<file path="config.mk">
export PLATFORM = ihp-sg13g2
export DESIGN_NAME = srlatch_pulse_ctrl
export DESIGN_NICKNAME = d
export VERILOG_FILES = /design/src/rtl/srlatch_pulse_ctrl.sv
export SDC_FILE = /design/constraint.sdc
export NUM_CORES = 1
export LEC_CHECK = 0
export ABC_AREA = 1
export BUFFER_PORTS_ARGS = -buffer_cell sg13g2_buf_2
export CORE_AREA = 35 35 98 101
export DETAILED_ROUTE_END_ITERATION = 10
export DIE_AREA = 0 0 133 136
export SLEW_MARGIN = 20
export SYNTH_ARGS = -nofsm -noshare
export SYNTH_HDL_FRONTEND = slang
export SYNTH_SLANG_ARGS = --single-unit
</file>
<file path="constraint.sdc">
create_clock -name clk -period 1.6 [get_ports clk]
set_clock_uncertainty 0.2 [all_clocks]
set_input_delay 0.08 -clock clk [delete_from_list [all_inputs] [get_ports clk]]
set_output_delay 0.08 -clock clk [all_outputs]
set_load 0.02 [all_outputs]
</file>
<file path="src/rtl/srlatch_pulse_ctrl.sv">
`default_nettype none
// ============================================================================
// Module   : srlatch_pulse_ctrl
// Purpose  : Synchronous driver for the loop-control SR latch brick. Turns the
//            oscillator set request and the comparator reset request into clean
//            fixed-width s / r / rb pulses. Enforces a minimum on-time
//            (leading-edge blanking) and a minimum off-time. Checks the latch q
//            feedback at the end of every pulse and keeps a sticky fault flag.
// Ports    : clk        block clock
//            rst        asynchronous active-high reset (forces the latch clear)
//            CELV/CELG  supply / ground pins, no logic function
//            SUB        substrate pin, no logic function
//            en         loop enable, level
//            set_req    start-of-cycle request, level-sampled
//            reset_req  comparator trip, level-sampled
//            q_fb       latch q feedback
//            s          latch set pulse
//            r          latch reset pulse
//            rb         complement of r
//            fault      sticky feedback-mismatch flag
//            on_state   high while in SET or ON
// Revision : 1.0 - initial release
// ============================================================================
module srlatch_pulse_ctrl #(
  parameter int PW       = 2,
  parameter int TON_MIN  = 4,
  parameter int TOFF_MIN = 3,
  parameter int CW       = 8
) (
  input  logic clk,
  input  logic rst,
  input  logic CELV,
  input  logic CELG,
  input  logic SUB,
  input  logic en,
  input  logic set_req,
  input  logic reset_req,
  input  logic q_fb,
  output logic s,
  output logic r,
  output logic rb,
  output logic fault,
  output logic on_state
);

  localparam logic [1:0] ST_RST = 2'd0;
  localparam logic [1:0] ST_OFF = 2'd1;
  localparam logic [1:0] ST_SET = 2'd2;
  localparam logic [1:0] ST_ON  = 2'd3;

  // Counter load values: a state lasting N cycles loads N-1 and is done at 0.
  localparam logic [CW-1:0] PW_LD   = CW'(PW - 1);
  localparam logic [CW-1:0] TON_LD  = CW'(TON_MIN - 1);
  localparam logic [CW-1:0] TOFF_LD = CW'(TOFF_MIN - 1);

  logic [1:0]    state;
  logic [1:0]    state_nxt;
  logic [CW-1:0] cnt;
  logic [CW-1:0] cnt_nxt;
  logic          fault_nxt;
  logic          done;

  // Power pins carry no logic; gathered here so they are visibly consumed.
  logic unused_pins;
  assign unused_pins = CELV ^ CELG ^ SUB;

  assign done = (cnt == '0);

  always_comb begin
    state_nxt = state;
    fault_nxt = fault;
    cnt_nxt   = done ? cnt : (cnt - CW'(1));
    case (state)
      ST_OFF: begin
        // Disabling the loop while idle is the only in-band way to clear a fault.
        if (!en) begin
          fault_nxt = 1'b0;
        end
        // reset_req dominates a simultaneous set_req; a fault parks us here.
        if (done && en && set_req && !reset_req && !fault) begin
          state_nxt = ST_SET;
          cnt_nxt   = PW_LD;
        end
      end
      ST_SET: begin
        if (done) begin
          if (q_fb) begin
            state_nxt = ST_ON;
            cnt_nxt   = TON_LD;
          end else begin
            fault_nxt = 1'b1;
            state_nxt = ST_RST;
            cnt_nxt   = PW_LD;
          end
        end
      end
      ST_ON: begin
        // Blanking: reset_req and en are only honoured once the count expires.
        if (done && (reset_req || !en)) begin
          state_nxt = ST_RST;
          cnt_nxt   = PW_LD;
        end
      end
      default: begin // ST_RST
        if (done) begin
          if (q_fb) begin
            fault_nxt = 1'b1;
          end
          state_nxt = ST_OFF;
          cnt_nxt   = TOFF_LD;
        end
      end
    endcase
  end

  // Outputs are decoded from the next state so they are registered yet align
  // with the state they describe (set_req in OFF -> s on the very next edge).
  always_ff @(posedge clk or posedge rst) begin
    if (rst) begin
      state    <= ST_RST;
      cnt      <= PW_LD;
      fault    <= 1'b0;
      s        <= 1'b0;
      r        <= 1'b1;
      rb       <= 1'b0;
      on_state <= 1'b0;
    end else begin
      state    <= state_nxt;
      cnt      <= cnt_nxt;
      fault    <= fault_nxt;
      s        <= (state_nxt == ST_SET);
      r        <= (state_nxt == ST_RST);
      rb       <= (state_nxt != ST_RST);
      on_state <= (state_nxt == ST_SET) || (state_nxt == ST_ON);
    end
  end

endmodule
`default_nettype wire

</file>
==> results of run 1 <==
## cell families (layout without fill, tap and decap cells)
family                 count (synthesis)  count (layout)  share of synthesized area
and+or+nand+nor                       48              48                      0.315
buffers and inverters                 15              34                     0.0689
DFF                                   14              14                      0.532
AOI/OAI and AO/OA                     12              12                     0.0844
## worst min-delay path, delay by kind of cell
family                 cells  cell delay (ns)
AO/OA/AOI/OAI              1             0.04
AND/OR/NAND/NOR            4             0.18
buffers and inverters      1             0.06
## synth_stat cells
master | number | share of area
inv_4 | 1 | 0.0084
o21ai_1 | 4 | 0.028
nor2_1 | 9 | 0.051
nand2_2 | 1 | 0.0084
nand3_1 | 10 | 0.070
inv_1 | 13 | 0.055
dfrbpq_1 | 14 | 0.53
nand2_1 | 19 | 0.11
nor3_2 | 2 | 0.025
nor2b_2 | 1 | 0.0098
nor2b_1 | 1 | 0.0070
a21oi_1 | 8 | 0.056
nor2_2 | 1 | 0.0084
nand2b_1 | 2 | 0.014
inv_2 | 1 | 0.0056
nor3_1 | 2 | 0.014
## state kept, by name (all words and copies together) (netlist names)
| register | count |
|---|---|
| cnt | 8 |
| r | 1 |
| rb | 1 |
| fault | 1 |
| on_state | 1 |
| state | 1 |
| s | 1 |
## stage by stage
step	utilization	setup WS, ns
2_1_floorplan	-	0.244
3_3_place_gp	0.371	0.116
3_5_place_dp	0.371	0.0835
4_1_cts	0.382	0.0624
5_1_grt	0.387	0.0288
6_report	0.387	0.142
## cell usage in the layout, fill, tap and decap left out
cell type	Yosys	final
nand2b_1	2	2
inv_1	13	13
inv_2	1	1
nor2b_2	1	1
a21oi_1	8	8
buf_4	0	1
nor3_2	2	2
o21ai_1	4	4
nand2_2	1	1
buf_1	0	4
nor2b_1	1	1
nor2_1	9	8
nand3_1	10	10
dlygate4sd3_1	0	1
nand2_1	19	19
dfrbpq_1	14	14
nor2_2	1	2
nor3_1	2	2
inv_4	1	1
buf_2	0	13
## layer usage
metal | wire [um] | part of all wire
Metal5 | 0 | 0
Metal4 | 35 | 0.016
Metal3 | 961 | 0.45
Metal2 | 1130 | 0.53
## power breakdown
group | switching [W] | internal (W)
logic | 0.000244 | 0.000172
registers | 0.0000618 | 0.000676
clock network | 0.0000633 | 0.0000377
total | 0.000369 | 0.000886
## final cells by class
cell class              count  area share
repair buffers             16       0.102
clock buffers               3      0.0185
multi-input cells          60       0.353
inverters                  15      0.0604
flip-flops and latches     14       0.466
## repair_timing
action	4_1_cts	5_1_grt
setup buffers	0	1
resized for setup	0	1
setup endpoints to repair	0	5
endpoints found under the hold margin	1	0
hold buffers	1	0
## final timing paths
check | startpoint | end | slack, ns | cells after the start
min in group asynchronous | rst | cnt[3]$_DFF_PP0_ | 0.07 | 2
setup / recovery | cnt[0]$_DFF_PP1_ | s$_DFF_PP0_ | 0.14 | 8
hold / removal | en | fault$_DFFE_PP0P_ | 0.02 | 6
setup reg to reg | cnt[0]$_DFF_PP1_ | s$_DFF_PP0_ | 0.14 | 8
max in group asynchronous | rst | state[0]$_DFF_PP0_ | 0.87 | 3
hold reg to reg | fault$_DFFE_PP0P_ | fault$_DFFE_PP0P_ | 0.11 | 2
==> impl_metrics.yaml, run 1 <==
outcome:
  status: "finished clean"
logic_synthesis:
  synth_cell_types: 16
  syn-cell-area_um2: 1290
  yosysWarningCount: 1
  synth_cells: 89
  synth.yosys.seq_area_share: 0.532
  synth_area_per_cell_um2: 14.5
  syn-num-nets: 98
  ys_ff_latch: 14
clocking:
  root_buffer: "buf_2"
  cts_buffers: 3
  clk_pin_slew_ns: 0.07
  htreeDepth: 1
  clk_path_buf_depth: 2
  clock_latency_ns: 0.17
  cts_tree: "built"
  cts.sinks: 14
sta:
  setup_viol: 0
  drv_slew: 0
  rsz0062_at_grt: "no"
  relSlewSlack: 0.918
  setup_tns_ns: 0
  hold_viol_final: 0
  holdWs_ns: 0.0181
  fmax_mhz: 686
  tightest_slew_ns: 0.206
  drv_fanout: 0
  timing.final.crit_share: 0.912
  period_needed_ns: 1.46
worst_setup_path:
  cp.arrival_ns: 1.31
  crit_required_ns: 1.46
  critical_path_class: "register to register"
  cp_max_fo: 4
  worstSetupStartpointType: "register"
  cp_slowest_cell: "dfrbpq_1"
  cpLargestDelayFamily: "simple AND/OR/NAND/NOR gates"
  slowest_delay_ns: 0.22
  crit_buf_inv: 1
  path_cells: "inv_4 -> nor3_2 -> nand3_1 -> nor3_2 -> nand3_1 -> a21oi_1 -> nand2_2 -> nor2b_2"
  cp-end-kind: "register"
floorplan:
  boundaryPins: 14
  die-area_um2: 18100
  tap_cells: 0
  core_area_um2: 3800
  die_h_um: 136
  initial_core_util: 0.339
  rows: 16
  chipWidth_um: 133
power:
  total_power_w: 0.00125
  ir_drop_uv: 3140
  powerDensity_nw_per_um2: 853
  p_leak_nw: 149
route:
  drtIter0Drc: 22
  vias: 586
  final_antenna_net_count: 0
  wirelength_um: 2120
  remaining_drc_errors: 0
  first_pass_iters: 4
  via_per_inst: 5.43
  wire_per_inst_um: 19.7
cells_and_area:
  fin_cells: 108
  regArea_um2: 686
  fin_area_um2: 1470
  fillers: 258
  area_delta_synth_final_pct: 14.1
  diodes: 0
  multi_input_area_um2: 519
  nets: 119
  layout-drive-gt1-share: 0.204
global_route:
  gr-total-overflow: 0
  grt_max_degree: 9
  gr-usage-metal3: 0.0307
  grt_pass1_wl_um: 3470
  globalRoutemetal2Util: 0.0403
  grt_usage: 0.0175
  metal4_usage: 0
  antenna_found_initial: 0
  busiest_layer: "Metal2"
  grt_pass1_vias: 595
placed_design:
  place_area_um2: 1410
  io_buffer_count: 10
  gp_congestion: 0.469
  place_inst: 103
  dp_hpwl_um: 1740
hold_path:
  hp-class: "input port to register"
flow_run:
  maxCapViolations: 0
(Power assumes the default switching activity.)
==> run 2: changes to the inputs <==
- GPL_TIMING_DRIVEN: default -> 0
- HOLD_SLACK_MARGIN: default -> 0.02
==> run 2 against run 1 <==
Effect of this change: largest cell class unchanged; critical endpoint unchanged; maximum frequency decreased by 2.1%; hold slack improved by 0.034 ns; combinational power decreased by 1%; sequential power increased by 0.7%; sequential cell count unchanged; global-route usage about the same.
==> impl_metrics.yaml, run 2 (synthesis results as in run 1) <==
cells_and_area:
  layout-drive-gt1-share: 0.202
  final_cell_mix: "nand2_1, inv_1, buf_2, dfrbpq_1, nand3_1"
  largest_register: "cnt"
  fillers: 253
  area_delta_synth_final_pct: 15.2
  largest_register_ffs: 8
  diodes: 0
  nets: 120
  mostFrequentLayoutCell: "nand2_1"
hold_path:
  hp-start: "set_req"
  hp-class: "input port to register"
placed_design:
  gp_congestion: 0.469
  io_buffer_count: 10
  pre_cts_slack_ns: 0.0218
  dp_hpwl_um: 1760
worst_setup_path:
  crit_cells: 11
  cp-end-kind: "register"
  crit_required_ns: 1.47
  crit_buf_inv: 3
  r2r_setup_slack_ns: 0.11
  timing.rr.end: "s$_DFF_PP0_"
  cp-startpoint: "cnt[0]$_DFF_PP1_"
  worstSetupStartpointType: "register"
  cp.arrival_ns: 1.36
  slowest_delay_ns: 0.22
  r2r_start: "cnt[0]$_DFF_PP1_"
  critPathCapture: "s$_DFF_PP0_"
  path_cells: "inv_4 -> nor3_2 -> nand3_1 -> buf_4 -> nor2_2 -> nand3_1 -> buf_1 -> nand2_1 -> nand3_1 -> nand2_2 -> nor2b_2"
  crit_top_cell: "nand3_1"
  cp_slowest_cell: "dfrbpq_2"
  critical_path_class: "register to register"
  cpLargestDelayFamily: "simple AND/OR/NAND/NOR gates"
  reg2reg_depth: 11
  cp_max_fo: 4
clocking:
  htreeDepth: 1
  cts_buffers: 3
  clk_pin_slew_ns: 0.08
  cts_tree: "built"
  clock_latency_ns: 0.17
  clk_path_buf_depth: 2
  cts.sinks: 14
  root_buffer: "buf_2"
global_route:
  antenna_found_initial: 0
  gr-total-overflow: 0
  grt_pass1_vias: 590
  grt_pass1_wl_um: 3500
  grt_usage: 0.0170
  grt_max_degree: 9
route:
  routed-wl-metal3_um: 973
  remaining_drc_errors: 0
  final_antenna_net_count: 0
  wire_per_inst_um: 19.9
  metal4WireLength_um: 3
  drtIter0Drc: 31
  vias: 597
  first_pass_iters: 3
  top_layer: "Metal4"
  via_per_inst: 5.48
  wirelength_um: 2170
  metal2Wirelength_um: 1190
floorplan:
  rows: 16
  chipWidth_um: 133
  die-area_um2: 18100
  initial_core_util: 0.339
  tap_cells: 0
  core_area_um2: 3800
  die_h_um: 136
  boundaryPins: 14
sta:
  tightest_slew_ns: 0.232
  period_needed_ns: 1.49
  drv_slew: 0
  setup_viol: 0
  fmax_mhz: 671
  rsz0062_at_grt: "no"
  relSlewSlack: 0.907
  drv_fanout: 0
  finalWorstSetupSlack_ns: 0.111
  hold_viol_final: 0
  timing.final.crit_share: 0.931
  setup_tns_ns: 0
power:
  p_leak_nw: 149
  powerDensity_nw_per_um2: 847
  total_power_w: 0.00126
  ir_drop_uv: 1770
flow_run:
  maxCapViolations: 0
outcome:
  status: "finished clean"
[run 2: changes by cell type in the layout (fill, tap and decap cells not counted)]
cell           previous run  this run
dfrbpq_1                 14        13
nor2_1                    8         9
dlygate4sd3_1             1         2
dfrbpq_2                  0         1
nor2_2                    2         1
[run 2: worst min path at each step]
stage,to,slack [ns],cells past startpoint
3_5_place_dp,cnt[6]$_DFF_PP0_,0.1,2
4_1_cts,s$_DFF_PP0_,0.05,6
2_1_floorplan,cnt[1]$_DFF_PP0_,0.06,3
6_report,s$_DFF_PP0_,0.05,6
5_1_grt,s$_DFF_PP0_,0.06,6
3_3_place_gp,cnt[6]$_DFF_PP0_,0.09,2
[run 2: worst reg2reg max path, stage delays in order (launching register included)]
cell and delay [ns]:
dfrbpq_2 0.22, inv_4 0.03, nor3_2 0.10, nand3_1 0.11, buf_4 0.10, nor2_2 0.07
nand3_1 0.16, buf_1 0.12, nand2_1 0.04, nand3_1 0.12, nand2_2 0.07, nor2b_2 0.03
[run 2: power by group]
part           switching [W]  internal [W]  total [W]
combinational       0.000241      0.000171   0.000411
clock              0.0000672     0.0000378   0.000105
sequential         0.0000650      0.000678   0.000743
total               0.000373      0.000886    0.00126
[run 2: layout make-up]
class                           instances  area (um2)  share of cell area
Sequential cell                        14         688               0.463
Multi-Input combinational cell         60         515               0.347
Timing Repair Buffer                   17         167               0.112
Inverter                               15        88.9              0.0598
Clock buffer                            3        27.2              0.0183
[run 2: timing repair]
action,in CTS,in global routing
pin swaps,1,3
endpoints found under the setup margin,1,8
endpoints found under the hold margin,2,0
hold buffers,2,0
gates cloned,0,0
setup buffers,1,2
resized for setup,0,1
[run 2: per-stage QoR]
step	utilization	std cells	cell area [um2]	hold WS, ns
6_report	0.391	109	1490	0.0520
5_1_grt	0.391	109	1490	0.0596
4_1_cts	0.385	107	1460	0.0515
3_5_place_dp	0.367	101	1400	0.0961
3_3_place_gp	0.363	99	1380	0.0852
2_1_floorplan	-	89	1290	0.0635
[run 2: layer usage]
metal   vias up  global-route usage
Metal1      334                   -
Metal5        -                   0
Metal3        2              0.0278
Metal2      261              0.0418
Metal4        0                   0
